<file path="src/rtl/mmx_wb_pkg.sv">
// mmx_wb_pkg: shared types for the alu3 writeback buffer.
// Entry layout and fixed MMX/ECX widths.
package mmx_wb_pkg;

    localparam int MMX_IDX_W = 3;
    localparam int ECX_W     = 32;

    typedef struct packed {
        logic [63:0]          data;
        logic [MMX_IDX_W-1:0] mm_idx;
        logic                 wr_mm;
        logic                 wr_ecx;
    } wb_entry_t;

endpackage

</file>
<file path="src/rtl/mmx_wb_fifo.sv">
// mmx_wb_fifo: DEPTH-entry in-order ring of wb_entry_t.
// Flush beats push/pop; pointers wrap, count tells full from empty.
module mmx_wb_fifo
    import mmx_wb_pkg::*;
#(
    parameter  int DEPTH = 2,
    localparam int PTR_W = $clog2(DEPTH),
    localparam int CNT_W = PTR_W + 1
) (
    input  logic                  clk,
    input  logic                  rst,
    input  logic                  push,
    input  logic                  pop,
    input  logic                  flush,
    input  wb_entry_t             wdata,
    output wb_entry_t             head,
    output logic                  head_valid,
    output logic [CNT_W-1:0]      count,
    output logic                  full,
    output logic [PTR_W-1:0]      head_ptr,
    output wb_entry_t [DEPTH-1:0] ents,
    output logic [DEPTH-1:0]      valids
);

    wb_entry_t [DEPTH-1:0] mem_q, mem_d;
    logic [DEPTH-1:0]      vld_q, vld_d;
    logic [PTR_W-1:0]      head_q, head_d;
    logic [PTR_W-1:0]      tail_q, tail_d;
    logic [CNT_W-1:0]      cnt_q, cnt_d;
    logic                  do_push;
    logic                  do_pop;

    assign full       = (cnt_q == CNT_W'(DEPTH));
    assign head_valid = vld_q[head_q];
    assign head       = mem_q[head_q];
    assign count      = cnt_q;
    assign head_ptr   = head_q;
    assign ents       = mem_q;
    assign valids     = vld_q;

    // No pass-through: a full ring refuses even if it pops this cycle
    assign do_push = push && !full && !flush;
    assign do_pop  = pop && head_valid && !flush;

    // Next-state for ring contents, pointers and occupancy
    always_comb begin
        mem_d  = mem_q;
        vld_d  = vld_q;
        head_d = head_q;
        tail_d = tail_q;
        cnt_d  = cnt_q;
        if (flush) begin
            vld_d  = '0;
            head_d = '0;
            tail_d = '0;
            cnt_d  = '0;
        end else begin
            if (do_pop) begin
                vld_d[head_q] = 1'b0;
                head_d        = head_q + PTR_W'(1);
            end
            if (do_push) begin
                mem_d[tail_q] = wdata;
                vld_d[tail_q] = 1'b1;
                tail_d        = tail_q + PTR_W'(1);
            end
            cnt_d = cnt_q + CNT_W'(do_push) - CNT_W'(do_pop);
        end
    end

    // State registers, cleared asynchronously
    always_ff @(posedge clk or negedge rst) begin
        if (!rst) begin
            mem_q  <= '0;
            vld_q  <= '0;
            head_q <= '0;
            tail_q <= '0;
            cnt_q  <= '0;
        end else begin
            mem_q  <= mem_d;
            vld_q  <= vld_d;
            head_q <= head_d;
            tail_q <= tail_d;
            cnt_q  <= cnt_d;
        end
    end

endmodule

</file>
<file path="src/rtl/mmx_wb_buffer.sv">
// mmx_wb_buffer: alu3 execute-to-writeback queue driving MMX and ECX ports.
// Define MMX_WB_FWD_EN to forward pending MMX results to execute.
module mmx_wb_buffer
    import mmx_wb_pkg::*;
#(
    parameter  int DEPTH  = 2,
    parameter  int DATA_W = 64,
    parameter  int IDX_W  = 3,
    localparam int PTR_W  = $clog2(DEPTH),
    localparam int CNT_W  = PTR_W + 1
) (
    input  logic              clk,
    input  logic              rst,
    input  logic              ex_valid,
    output logic              ex_ready,
    input  logic [DATA_W-1:0] alu_res3,
    input  logic [IDX_W-1:0]  ex_mm_idx,
    input  logic              ex_wr_mm,
    input  logic              ex_wr_ecx,
    input  logic              flush,
    input  logic              wb_stall,
    output logic              mm_wr_en,
    output logic [IDX_W-1:0]  mm_wr_idx,
    output logic [DATA_W-1:0] mm_wr_data,
    output logic              ecx_wr_en,
    output logic [ECX_W-1:0]  ecx_wr_data,
    output logic [CNT_W-1:0]  count,
    input  logic [IDX_W-1:0]  fwd_rd_idx,
    output logic              fwd_hit,
    output logic [DATA_W-1:0] fwd_data
);

    wb_entry_t             wdata;
    wb_entry_t             head;
    logic                  head_valid;
    logic                  full;
    logic [PTR_W-1:0]      head_ptr;
    wb_entry_t [DEPTH-1:0] ents;
    logic [DEPTH-1:0]      valids;

    assign wdata.data   = 64'(alu_res3);
    assign wdata.mm_idx = MMX_IDX_W'(ex_mm_idx);
    assign wdata.wr_mm  = ex_wr_mm;
    assign wdata.wr_ecx = ex_wr_ecx;
    assign ex_ready     = !full;

    mmx_wb_fifo #(
        .DEPTH(DEPTH)
    ) u_fifo (
        .clk       (clk),
        .rst       (rst),
        .push      (ex_valid),
        .pop       (!wb_stall),
        .flush     (flush),
        .wdata     (wdata),
        .head      (head),
        .head_valid(head_valid),
        .count     (count),
        .full      (full),
        .head_ptr  (head_ptr),
        .ents      (ents),
        .valids    (valids)
    );

    // Head decode: strobes on retire, payload zeroed when empty
    always_comb begin
        mm_wr_en    = 1'b0;
        ecx_wr_en   = 1'b0;
        mm_wr_idx   = '0;
        mm_wr_data  = '0;
        ecx_wr_data = '0;
        if (head_valid) begin
            mm_wr_en    = !wb_stall && head.wr_mm;
            ecx_wr_en   = !wb_stall && head.wr_ecx;
            mm_wr_idx   = IDX_W'(head.mm_idx);
            mm_wr_data  = DATA_W'(head.data);
            ecx_wr_data = head.data[ECX_W-1:0];
        end
    end

`ifdef MMX_WB_FWD_EN
    logic [PTR_W-1:0] fwd_p;

    // Scan oldest to youngest so the entry nearest the tail wins
    always_comb begin
        fwd_hit  = 1'b0;
        fwd_data = '0;
        fwd_p    = '0;
        for (int k = 0; k < DEPTH; k++) begin
            fwd_p = head_ptr + PTR_W'(k);
            if (valids[fwd_p] && ents[fwd_p].wr_mm &&
                ents[fwd_p].mm_idx == MMX_IDX_W'(fwd_rd_idx)) begin
                fwd_hit  = 1'b1;
                fwd_data = DATA_W'(ents[fwd_p].data);
            end
        end
    end
`else
    logic unused_fwd;

    assign fwd_hit    = 1'b0;
    assign fwd_data   = '0;
    assign unused_fwd = ^{fwd_rd_idx, ents, valids, head_ptr};
`endif

endmodule
</file>
<file path="config.mk">
export PLATFORM = ihp-sg13g2
export DESIGN_NAME = mmx_wb_buffer
export DESIGN_NICKNAME = d
export VERILOG_FILES = /design/src/rtl/mmx_wb_pkg.sv /design/src/rtl/mmx_wb_fifo.sv /design/src/rtl/mmx_wb_buffer.sv
export SDC_FILE = /design/constraint.sdc
export NUM_CORES = 1
export LEC_CHECK = 0
export BUFFER_PORTS_ARGS = -buffer_cell sg13g2_buf_2
export CAP_MARGIN = 20
export CELL_PAD_IN_SITES_DETAIL_PLACEMENT = 2
export CELL_PAD_IN_SITES_GLOBAL_PLACEMENT = 2
export CORE_MARGIN = 30
export CORE_UTILIZATION = 25
export CTS_CLUSTER_SIZE = 5
export DETAILED_ROUTE_END_ITERATION = 16
export PLACE_DENSITY = 0.57
export SYNTH_ARGS = -nofsm -noshare
export SYNTH_HDL_FRONTEND = slang
export SYNTH_HIERARCHICAL = 1
export SYNTH_SLANG_ARGS = --single-unit
</file>
<file path="constraint.sdc">
create_clock -name clk -period 3.1 [get_ports clk]
set_clock_uncertainty 0.1 [all_clocks]
set_input_delay 0 -clock clk [delete_from_list [all_inputs] [get_ports clk]]
set_output_delay 0 -clock clk [all_outputs]
set_load 0.005 [all_outputs]
</file>
==> results of run 1 <==
## critical path, delay by kind of cell, from the launching register on
| family | cells | cell delay [ns] |
|---|---|---|
| buf+inv | 5 | 1.16 |
| flops | 1 | 0.20 |
| mux | 1 | 0.22 |
| simple gates | 1 | 0.08 |
## area by class of cell
cell class                 instances  area, sq um  share of cell area
sequential                       144         7050               0.411
multi-input combinational        306         4690               0.273
inverter                           5         27.2             0.00159
tie                               65          472              0.0275
clock inverter                    16         87.1             0.00507
timing repair buffer             320         3330               0.194
clock buffer                      49         1500              0.0876
## power breakdown
part	switching (mW)	total, mW	internal, mW
Sequential	0.232	3.66	3.43
Combinational	0.408	1.15	0.738
Clock	0.686	2.23	1.54
Total	1.33	7.04	5.71
## cell families (layout without fill, tap and decap cells)
kind of cell | after synthesis | count (layout) | synth area share
AO/OA/AOI/OAI | 7 | 7 | 0.00554
AND/OR/NAND/NOR | 88 | 88 | 0.0595
flip-flops | 144 | 144 | 0.526
buffers and inverters | 135 | 390 | 0.124
other | 1 | 65 | 0.000541
XOR/XNOR | 3 | 3 | 0.00324
multiplexers | 208 | 208 | 0.281
## state kept, by name (all words and copies together) (netlist names)
signal and cells:
u_fifo/count 2, u_fifo/ents 138, u_fifo/head_ptr 1, u_fifo/tail_q 1, u_fifo/valids 2
## layout by cell type, fill, tap and decap left out, types with 2 or more instances in the layout
master                  n
sg13g2_nand2b_1         2
sg13g2_a221oi_1         2
sg13g2_buf_16          16
sg13g2_dlygate4sd3_1   75
sg13g2_nor2b_2          2
sg13g2_inv_1           21
sg13g2_buf_8           33
sg13g2_buf_1           65
sg13g2_mux2_1         208
sg13g2_nor2_1           5
sg13g2_buf_2          180
sg13g2_nand2_1          4
sg13g2_tielo           65
sg13g2_o21ai_1          2
sg13g2_dfrbpq_1       144
sg13g2_a21oi_1          3
sg13g2_xnor2_1          3
sg13g2_nor2b_1          4
sg13g2_and2_1          69
## stage by stage
stage	area, sq um	hold WS, ns	worst slack (ns)	utilization	instances
6_report	17200	0.0967	0.967	0.322	905
5_1_grt	17200	0.0620	0.721	0.322	905
4_1_cts	17200	0.0360	0.814	0.322	905
3_5_place_dp	14300	0.102	1.28	0.269	765
3_3_place_gp	14300	0.0966	1.31	0.269	765
2_1_floorplan	13900	-0.00316	2.00	-	650
## synthesized netlist by cell type
master	n	area (sq um)
sg13g2_nor2_1	5	36.3
sg13g2_inv_1	5	27.2
sg13g2_nor3_2	1	16.3
sg13g2_dfrbpq_1	144	7050
sg13g2_nand2_1	4	29.0
sg13g2_a21oi_1	3	27.2
sg13g2_tielo	1	7.26
sg13g2_o21ai_1	2	18.1
sg13g2_nor4_1	1	10.9
sg13g2_buf_8	12	283
sg13g2_buf_16	13	590
sg13g2_nand2b_1	2	18.1
sg13g2_buf_4	1	14.5
sg13g2_nor2b_1	4	36.3
sg13g2_and2_1	69	626
sg13g2_a221oi_1	2	29.0
sg13g2_nor2b_2	2	25.4
sg13g2_buf_1	104	755
sg13g2_mux2_1	208	3770
sg13g2_xnor2_1	3	43.5
## final timing paths
check,start,end,depth (start not counted)
max,u_fifo/head_ptr,mm_wr_data[56],7
min,alu_res3[51],u_fifo/ents[56],3
max reg2reg,u_fifo/count[1],u_fifo/ents[36],7
min reg2reg,u_fifo/ents[9],u_fifo/ents[9],1
max in group asynchronous,rst,u_fifo/ents[19],6
min in group asynchronous,rst,u_fifo/ents[118],2
## routing by layer
metal,global-route usage,part of all wire
Metal2,0.132,0.57
Metal5,0,0
Metal4,0,0.0018
Metal3,0.0797,0.43
==> impl_results.rst, run 1 <==
.. list-table::
   :header-rows: 1

   * - Metric
     - Value
   * - Status
     - complete, but fails checks
   * - Clock tree from TritonCTS
     - built
   * - Total CTS buffers
     - 49
   * - Metal2 WL
     - 19.2 mm
   * - Max Slew Vio Count
     - 0
   * - Vias in the first global route
     - 5926
   * - Routed wl Metal3
     - 14.3 mm
   * - Post-synthesis instance area
     - 13400 sq um
   * - Avg Inst Size Synth
     - 22.9 sq um
   * - Maximum vdd ir drop
     - 4.90 mV
   * - Share of layout cells above drive strength 1
     - 0.256
   * - # setup viols final
     - 0
   * - Leakage Power
     - 2380 nW
   * - Top fanout value on the critical path
     - 8
   * - Category of the most critical setup path
     - register to output pin
   * - Synthesis warning total
     - 4
   * - Floorplan die area
     - 85100 sq um
   * - Effective utilization at floorplan
     - 0.252
   * - Detail Placement HPWL
     - 26.4 mm
   * - Nature of the critical path endpoint
     - output pin
   * - Number of max-fanout violations in the final report
     - 1
   * - Pre-antenna DRT Iters
     - 4
   * - Area growth from synthesis to layout
     - 27.9%
   * - Violations in the final reports
     - fanout limit
   * - Global routing usage summed across all routing layers
     - 0.0516
   * - Root Buffer
     - sg13g2_buf_8
   * - Synthesized instance count
     - 586
   * - Post-route setup TNS
     - 0 ns
   * - Number of nets in the final layout
     - 968
   * - Slew HR
     - 0.845
   * - WL per Instance
     - 37.1 microns
   * - Clock-pin slew of the registers on the worst-case setup and hold paths
     - 0.03 ns
   * - Number of placement rows
     - 61
   * - Final number of hold-violating endpoints
     - 0
   * - FMAX
     - 469 MHz
   * - Total of max-cap violations
     - 0
   * - Clock latency at the later pin of the worst-skew pair
     - 0.37 ns
   * - Number of gates given a new drive strength after cts
     - 0
   * - Wire length on Metal4
     - 59 microns
   * - Period Utilization, post-route
     - 0.688
   * - Number of buffers inserted for hold repair after clock tree synthesis
     - 75
   * - Final period demand of the worst path
     - 2.13 ns
   * - Routability cong.
     - 0.580
   * - Synth Register Bits
     - 144
   * - Maximum count of clock buffers along a single path
     - 3
   * - Wire length of the first global-routing pass
     - 48.8 mm
   * - Most frequent cell on the critical path
     - sg13g2_buf_1
   * - CP peak stage delay
     - 0.30 ns
   * - Number of clock sinks
     - 144
   * - Violation count after the first detailed-route iteration
     - 117
   * - H-tree Lvls
     - 5
   * - Total number of vias
     - 4940
   * - Transition at the pin with the smallest max-transition slack
     - 0.388 ns
   * - Die Span Y
     - 292 microns
   * - I/O Buffers
     - 177
   * - Post-route DRC
     - 0
   * - Total Power
     - 7.04 mW
   * - Pwr dens
     - 410 nW/um^2
   * - Final ANT Viol Nets
     - 0
   * - Routed via count divided by cell count
     - 5.46
   * - Element type at the critical path start
     - register
   * - Setup Buffers After CTS
     - 0
   * - Minimum setup slack among reg-to-reg paths
     - 1.38 ns
   * - Required time reported for the critical path endpoint
     - 3.00 ns
   * - Maximum number of pins on one net before global-route repair
     - 17
   * - CP Data Arrival Time
     - 2.03 ns
   * - Width of the die
     - 292 microns
   * - Number of well taps
     - 0
   * - Residual overflow from global routing
     - 0
   * - RSZ-0062 raised after global routing
     - no
   * - Cell at the slowest stage of the critical path
     - sg13g2_buf_1
   * - Layout filler cell count
     - 3516
   * - Ports
     - 246
   * - Core region area
     - 53300 sq um
   * - HP Class
     - primary input to register
   * - Drt total wl
     - 33.5 mm
   * - Number of unique standard cell types used by synthesis
     - 20
   * - Initial antenna violation count
     - 0
   * - CP Cell Sequence
     - buf_1 -> buf_1 -> buf_1 -> buf_1 -> mux2_1 -> and2_1 -> buf_2
   * - Inserted Diodes
     - 0
   * - Sequential cell area fraction in the yosys report
     - 0.526
(Power assumes the default switching activity.)
==> run 2: changes to the inputs <==
Settings changed: PLACE_DENSITY 0.57 to 0.59.
Clock period 3.1 ns to 1.88 ns, I/O delays scaled along.
==> impl_results.rst, run 2 (synthesized netlist as in run 1, its figures left out) <==
.. list-table::
   :header-rows: 1

   * - Metric
     - Value
   * - Final ANT Viol Nets
     - 0 (unchanged)
   * - Proportion of power drawn by combinational gates
     - 0.161 (was 0.163)
   * - Final Core Density
     - 0.325 (was 0.322)
   * - Source of the worst hold timing path
     - alu_res3[55] (was alu_res3[51])
   * - Commonest non-fill, non-tap cell in the layout
     - sg13g2_mux2_1 (unchanged)
   * - WL per Instance
     - 35.6 microns (was 37.1 microns)
   * - Vias in the first global route
     - 5701 (was 5926)
   * - Dpl ws
     - 0.244 ns (was 1.28 ns)
   * - RSZ-0062 raised after global routing
     - no (unchanged)
   * - Routed via count divided by cell count
     - 5.19 (was 5.46)
   * - Fin Hold WS
     - 0.0924 ns (was 0.0967 ns)
   * - HP Class
     - primary input to register (unchanged)
   * - Die Span Y
     - 292 microns (unchanged)
   * - Global routing usage summed across all routing layers
     - 0.0503 (was 0.0516)
   * - Worst setup path startpoint
     - u_fifo/head_ptr (unchanged)
   * - # setup viols final
     - 0 (unchanged)
   * - Final Worst Setup Slack
     - 0.213 ns (was 0.967 ns)
   * - Routability cong.
     - 0.567 (was 0.580)
   * - Switching power summed over all nets
     - 2.14 mW (was 1.33 mW)
   * - Final number of hold-violating endpoints
     - 0 (unchanged)
   * - Critical path depth
     - 5 (was 7)
   * - Core region area
     - 53300 sq um (unchanged)
   * - Pre-antenna DRT Iters
     - 4 (unchanged)
   * - Number of well taps
     - 0 (unchanged)
   * - I/O Buffers
     - 177 (unchanged)
   * - Number of cells traversed by the worst register-to-register path
     - 6 (was 7)
   * - Max Slew Vio Count
     - 0 (unchanged)
   * - Violation count after the first detailed-route iteration
     - 134 (was 117)
   * - Period Utilization, post-route
     - 0.887
   * - Total number of vias
     - 4743 (was 4940)
   * - Maximum number of pins on one net before global-route repair
     - 17 (unchanged)
   * - Effective utilization at floorplan
     - 0.252 (unchanged)
   * - Maximum count of clock buffers along a single path
     - 3 (unchanged)
   * - CP Cell Sequence
     - buf_1 -> buf_1 -> mux2_1 -> and2_1 -> buf_2 (was buf_1 -> buf_1 -> buf_1 -> buf_1 -> mux2_1 -> and2_1 -> buf_2)
   * - Switching part of the total
     - 0.185 (was 0.188)
   * - Total placed instance area
     - 14500 sq um (was 14300 sq um)
   * - Status
     - complete, but fails checks (unchanged)
   * - Part of the total power dissipated in sequential elements
     - 0.520 (about the same)
   * - Hold depth
     - 3 (unchanged)
   * - Clock tree from TritonCTS
     - built (unchanged)
   * - Buffers & Inverters on Critical Path
     - 3 (was 5)
   * - Total of max-cap violations
     - 0 (unchanged)
   * - Flip-flop count of the largest register, all copies and words added
     - 138 (unchanged)
   * - Root Buffer
     - sg13g2_buf_8 (unchanged)
   * - Number of cells in the design after placement
     - 775 (was 765)
   * - Commonest cells after routing, fill and taps aside
     - sg13g2_mux2_1 (208), sg13g2_buf_2 (190), sg13g2_dfrbpq_1 (144), sg13g2_dlygate4sd3_1 (74), sg13g2_and2_1 (69) (was sg13g2_mux2_1 (208), sg13g2_buf_2 (180), sg13g2_dfrbpq_1 (144), sg13g2_dlygate4sd3_1 (75), sg13g2_and2_1 (69))
   * - Maximum vdd ir drop
     - 6.15 mV (was 4.90 mV)
   * - Element type at the critical path start
     - register (unchanged)
   * - Clock latency at the later pin of the worst-skew pair
     - 0.37 ns (about the same)
   * - Violations in the final reports
     - fanout limit (unchanged)
   * - Category of the most critical setup path
     - register to output pin (unchanged)
   * - Leakage Power
     - 2370 nW (was 2380 nW)
   * - Clock share of power
     - 0.318 (was 0.317)
   * - Cell at the slowest stage of the critical path
     - sg13g2_dfrbpq_1 (was sg13g2_buf_1)
   * - Share of layout cells above drive strength 1
     - 0.270 (was 0.256)
   * - Cell Count, Final, Fillers Out
     - 914 (was 905)
   * - Most frequent cell on the critical path
     - sg13g2_buf_1 (unchanged)
   * - Total Power
     - 11.6 mW (was 7.04 mW)
   * - Number of placement rows
     - 61 (unchanged)
   * - Total CTS buffers
     - 49 (unchanged)
   * - Residual overflow from global routing
     - 0 (unchanged)
   * - Number of clock sinks
     - 144 (unchanged)
   * - Largest delay contributor family on the critical path
     - buffers and inverters (unchanged)
   * - Ports
     - 246 (unchanged)
   * - Detail Placement HPWL
     - 25.4 mm (was 26.4 mm)
   * - Number of nets in the final layout
     - 977 (was 968)
   * - Wire length of the first global-routing pass
     - 47.1 mm (was 48.8 mm)
   * - Number of max-fanout violations in the final report
     - 1 (unchanged)
   * - CP peak stage delay
     - 0.30 ns (about the same)
   * - Initial antenna violation count
     - 0 (unchanged)
   * - Clock-pin slew of the registers on the worst-case setup and hold paths
     - 0.03 ns (about the same)
   * - Top fanout value on the critical path
     - 7 (was 8)
   * - Pwr dens
     - 669 nW/um^2 (was 410 nW/um^2)
   * - Transition at the pin with the smallest max-transition slack
     - 0.466 ns (was 0.388 ns)
   * - Final period demand of the worst path
     - 1.67 ns
   * - Inserted Diodes
     - 0 (unchanged)
   * - FMAX
     - 600 MHz
   * - Area growth from synthesis to layout
     - 29.0% (was 27.9%)
   * - Slew HR
     - 0.814 (was 0.845)
   * - Post-route setup TNS
     - 0 ns (unchanged)
   * - Drt total wl
     - 32.5 mm (was 33.5 mm)
   * - Post-route DRC
     - 0 (unchanged)
   * - H-tree Lvls
     - 5 (unchanged)
   * - Final non-filler cell area
     - 17300 sq um (was 17200 sq um)
   * - Floorplan die area
     - 85100 sq um (unchanged)
   * - CP Data Arrival Time
     - 1.57 ns (was 2.03 ns)
   * - Internal cell power
     - 9.43 mW (was 5.71 mW)
   * - Nature of the critical path endpoint
     - output pin (unchanged)
   * - Width of the die
     - 292 microns (unchanged)
   * - Required time reported for the critical path endpoint
     - 1.78 ns (was 3.00 ns)
   * - RR Startpoint
     - u_fifo/count[1] (unchanged)
[run 2: cell count changes in the layout (fill, tap and decap cells not counted)]
cell                  change
sg13g2_dlygate4sd3_1      -1
sg13g2_buf_1              -5
sg13g2_buf_8              +4
sg13g2_buf_4              +1
sg13g2_buf_2             +10
[run 2: cell type report]
cell class / count / area [sq um]
Clock buffer: 49 / 1500
Fill cell: 3557 / 36000
Inverter: 5 / 27.2
Multi-Input combinational cell: 306 / 4690
Clock inverter: 16 / 87.1
Sequential cell: 144 / 7050
Timing Repair Buffer: 329 / 3480
Tie cell: 65 / 472
[run 2: worst paths after layout]
kind | endpoint | slack, ns
setup / recovery | ecx_wr_data[17] | 0.21
hold / removal | u_fifo/ents[60] | 0.09
hold reg to reg | u_fifo/head_ptr | 0.21
min in group asynchronous | u_fifo/ents[113] | 0.19
setup reg to reg | u_fifo/ents[78] | 0.32
max in group asynchronous | u_fifo/count[0] | 0.94
[run 2: power by group through the flow]
stage | clock, mW | combinational, mW | sequential, mW
final | 3.69 | 1.87 | 6.02
after global routing | 3.93 | 2.06 | 6.12
after CTS | 3.76 | 1.90 | 6.05
after detailed placement | 0 | 1.79 | 6.06
after global placement | 0 | 1.76 | 6.06
after floorplan | 0 | 1.41 | 5.93
[run 2: routing by layer]
layer	global-route usage	wire [microns]	vias to the layer above	part of all wire
Metal4	0	0	0	0
Metal1	-	-	2590	-
Metal3	0.0834	14600	0	0.45
Metal2	0.121	18000	2153	0.55
Metal5	0	0	-	0
[run 2: worst reg2reg max path, stage delays in order (launching register included)]
cell,delay [ns]
sg13g2_dfrbpq_1,0.22
sg13g2_nor2b_2,0.12
sg13g2_nor3_2,0.09
sg13g2_nand2_1,0.40
sg13g2_buf_8,0.20
sg13g2_buf_2,0.15
sg13g2_mux2_1,0.16
[run 2: what timing repair did]
| action | 4_1_cts | 5_1_grt |
|---|---|---|
| resized for setup | 0 | 6 |
| setup endpoints to repair | 0 | 85 |
| hold buffers | 74 | 0 |
| hold endpoints to repair | 155 | 0 |
| setup buffers | 0 | 0 |
==> run 3: changes to the inputs <==
Settings changed: CELL_PAD_IN_SITES_DETAIL_PLACEMENT 2 to not set, CELL_PAD_IN_SITES_GLOBAL_PLACEMENT 2 to not set, CORE_UTILIZATION 25 to 35, PLACE_DENSITY 0.59 to 0.57, SKIP_LAST_GASP set to 1.
==> impl_results.rst, run 3 (synthesized netlist as in run 1, its figures left out) <==
.. list-table::
   :header-rows: 1

   * - Metric
     - Value
   * - Violations in the final reports
     - fanout limit (unchanged)
   * - Final non-filler cell area
     - 17200 sq um (was 17300 sq um)
   * - Width of the die
     - 256 microns (was 292 microns)
   * - CP Data Arrival Time
     - 1.63 ns (was 1.57 ns)
   * - Top fanout value on the critical path
     - 8 (was 7)
   * - Vias in the first global route
     - 5654 (was 5701)
   * - Clock-pin slew of the registers on the worst-case setup and hold paths
     - 0.03 ns (about the same)
   * - Area growth from synthesis to layout
     - 28.3% (was 29.0%)
   * - Initial antenna violation count
     - 0 (unchanged)
   * - Metal2 WL
     - 16.5 mm (was 18.0 mm)
   * - Slew HR
     - 0.894 (was 0.814)
   * - Number of max-fanout violations in the final report
     - 1 (unchanged)
   * - WL per Instance
     - 33.4 microns (was 35.6 microns)
   * - Maximum number of pins on one net before global-route repair
     - 17 (unchanged)
   * - Status
     - complete, but fails checks (unchanged)
   * - Total of max-cap violations
     - 0 (unchanged)
   * - Maximum vdd ir drop
     - 8.44 mV (was 6.15 mV)
   * - Number of placement rows
     - 51 (was 61)
   * - Final period demand of the worst path
     - 1.73 ns (was 1.67 ns)
   * - Pwr dens
     - 670 nW/um^2 (was 669 nW/um^2)
   * - HP Class
     - primary input to register (unchanged)
   * - Required time reported for the critical path endpoint
     - 1.78 ns (about the same)
   * - Max Slew Vio Count
     - 0 (unchanged)
   * - Setup Buffers After CTS
     - 0 (unchanged)
   * - Post-route setup TNS
     - 0 ns (unchanged)
   * - Category of the most critical setup path
     - register to output pin (unchanged)
   * - Effective utilization at floorplan
     - 0.356 (was 0.252)
   * - RSZ-0062 raised after global routing
     - yes (was no)
   * - Floorplan die area
     - 65400 sq um (was 85100 sq um)
   * - Internal cell power
     - 9.41 mW (was 9.43 mW)
   * - Final Core Density
     - 0.457 (was 0.325)
   * - Number of well taps
     - 0 (unchanged)
   * - Clock share of power
     - 0.317 (was 0.318)
   * - Period Utilization, post-route
     - 0.922 (was 0.887)
   * - Number of clock sinks
     - 144 (unchanged)
   * - Total number of vias
     - 4887 (was 4743)
   * - Wire length on Metal4
     - 233 microns (was 0 microns)
   * - Clock latency at the later pin of the worst-skew pair
     - 0.37 ns (about the same)
   * - Part of the total power dissipated in sequential elements
     - 0.523 (was 0.520)
   * - Routed wl Metal3
     - 13.7 mm (was 14.6 mm)
   * - Fin Hold WS
     - 0.0914 ns (was 0.0924 ns)
   * - CP Cell Sequence
     - buf_2 -> buf_1 -> buf_1 -> mux2_1 -> and2_1 -> buf_2 (was buf_1 -> buf_1 -> mux2_1 -> and2_1 -> buf_2)
   * - Routability cong.
     - 0.620 (was 0.567)
   * - Largest delay contributor family on the critical path
     - buffers and inverters (unchanged)
   * - Die Span Y
     - 256 microns (was 292 microns)
   * - Number of nets in the final layout
     - 974 (was 977)
   * - Commonest non-fill, non-tap cell in the layout
     - sg13g2_mux2_1 (unchanged)
   * - Routed via count divided by cell count
     - 5.36 (was 5.19)
   * - Switching part of the total
     - 0.184 (was 0.185)
   * - FMAX
     - 577 MHz (was 600 MHz)
   * - CP peak stage delay
     - 0.25 ns (was 0.30 ns)
   * - Layout filler cell count
     - 2130 (was 3557)
   * - Transition at the pin with the smallest max-transition slack
     - 0.265 ns (was 0.466 ns)
   * - Clock tree from TritonCTS
     - built (unchanged)
   * - # setup viols final
     - 0 (unchanged)
   * - Wire length of the first global-routing pass
     - 44.1 mm (was 47.1 mm)
   * - Leakage Power
     - 1430 nW (was 2370 nW)
   * - Nature of the critical path endpoint
     - output pin (unchanged)
   * - Ports
     - 246 (unchanged)
   * - Maximum count of clock buffers along a single path
     - 3 (unchanged)
   * - Pre-antenna DRT Iters
     - 4 (unchanged)
   * - Element type at the critical path start
     - register (unchanged)
   * - Final number of hold-violating endpoints
     - 0 (unchanged)
   * - I/O Buffers
     - 177 (unchanged)
   * - Flip-flop count of the largest register, all copies and words added
     - 138 (unchanged)
   * - Proportion of power drawn by combinational gates
     - 0.160 (was 0.161)
   * - Core region area
     - 37700 sq um (was 53300 sq um)
   * - Inserted Diodes
     - 0 (unchanged)
   * - Switching power summed over all nets
     - 2.12 mW (was 2.14 mW)
   * - Violation count after the first detailed-route iteration
     - 155 (was 134)
   * - Share of layout cells above drive strength 1
     - 0.268 (was 0.270)
   * - Area of the multi-input gates
     - 4690 sq um (unchanged)
   * - Residual overflow from global routing
     - 0 (unchanged)
   * - Reg area
     - 7050 sq um (unchanged)
   * - Cell at the slowest stage of the critical path
     - sg13g2_buf_1 (was sg13g2_dfrbpq_1)
   * - H-tree Lvls
     - 5 (unchanged)
   * - Detail Placement HPWL
     - 23.9 mm (was 25.4 mm)
   * - Post-route DRC
     - 0 (unchanged)
   * - Final ANT Viol Nets
     - 0 (unchanged)
   * - Drt total wl
     - 30.4 mm (was 32.5 mm)
   * - Global routing usage summed across all routing layers
     - 0.0603 (was 0.0503)
   * - Total Power
     - 11.5 mW (was 11.6 mW)
   * - Total CTS buffers
     - 49 (unchanged)
   * - Commonest cells after routing, fill and taps aside
     - sg13g2_mux2_1 (208), sg13g2_buf_2 (191), sg13g2_dfrbpq_1 (144), sg13g2_dlygate4sd3_1 (73), sg13g2_and2_1 (69) (was sg13g2_mux2_1 (208), sg13g2_buf_2 (190), sg13g2_dfrbpq_1 (144), sg13g2_dlygate4sd3_1 (74), sg13g2_and2_1 (69))
   * - Top routing layer in use
     - Metal4 (was Metal3)
   * - Buffers & Inverters on Critical Path
     - 4 (was 3)
   * - Total placed instance area
     - 14400 sq um (was 14500 sq um)
   * - Root Buffer
     - sg13g2_buf_8 (unchanged)
run 3: cell types whose count changed in the layout (fill, tap and decap cells not counted), sizes merged:
cell | before | now
buf | 304 | 302
dlygate4sd3 | 74 | 73
run 3: path summary, 6_finish.rpt:
kind | end | slack, ns | from | cells after the start
max | mm_wr_data[51] | 0.15 | u_fifo/head_ptr | 6
min | u_fifo/ents[59] | 0.09 | alu_res3[54] | 3
max reg2reg | u_fifo/ents[24] | 0.36 | u_fifo/count[1] | 6
min reg2reg | u_fifo/ents[46] | 0.21 | u_fifo/ents[46] | 1
max in group asynchronous | u_fifo/ents[77] | 0.84 | rst | 5
min in group asynchronous | u_fifo/ents[110] | 0.15 | rst | 2
run 3: repair_timing:
| action | 4_1_cts | 5_1_grt |
|---|---|---|
| gates resized for setup | 0 | 2 |
| setup endpoints to repair | 0 | 23 |
| hold buffers | 73 | 0 |
| endpoints found under the hold margin | 151 | 0 |
run 3: power by group through the flow:
stage / logic [mW] / registers (mW) / clock network (mW)
final: 1.85 / 6.03 / 3.65
after global routing: 2.03 / 6.12 / 3.87
after CTS: 1.87 / 6.04 / 3.72
after detailed placement: 1.75 / 6.06 / 0
after global placement: 1.73 / 6.02 / 0
after floorplan: 1.41 / 5.93 / 0
run 3: metal layers:
layer / up-vias / global-route usage
Metal1: 2584 / -
Metal2: 2278 / 0.147
Metal3: 25 / 0.0987
Metal4: 0 / 0
Metal5: - / 0
run 3: worst min-delay path: stages:
cell and delay, ns:
sg13g2_dlygate4sd3_1 0.34, sg13g2_buf_2 0.08, sg13g2_mux2_1 0.08
run 3: area by class of cell:
cell class              instances  area share
flip-flops and latches        144       0.410
multi-input cells             306       0.272
repair buffers                326       0.197
clock buffers                  49      0.0873
tie cells                      65      0.0274
clock inverters                16     0.00506
inverters                       5     0.00158
run 3: stage by stage:
step | std cells | setup WS [ns]
after floorplan | 650 | 0.784
after global placement | 773 | 0.393
after detailed placement | 773 | 0.351
after CTS | 911 | 0.0332
after global routing | 911 | -0.00316
final | 911 | 0.148
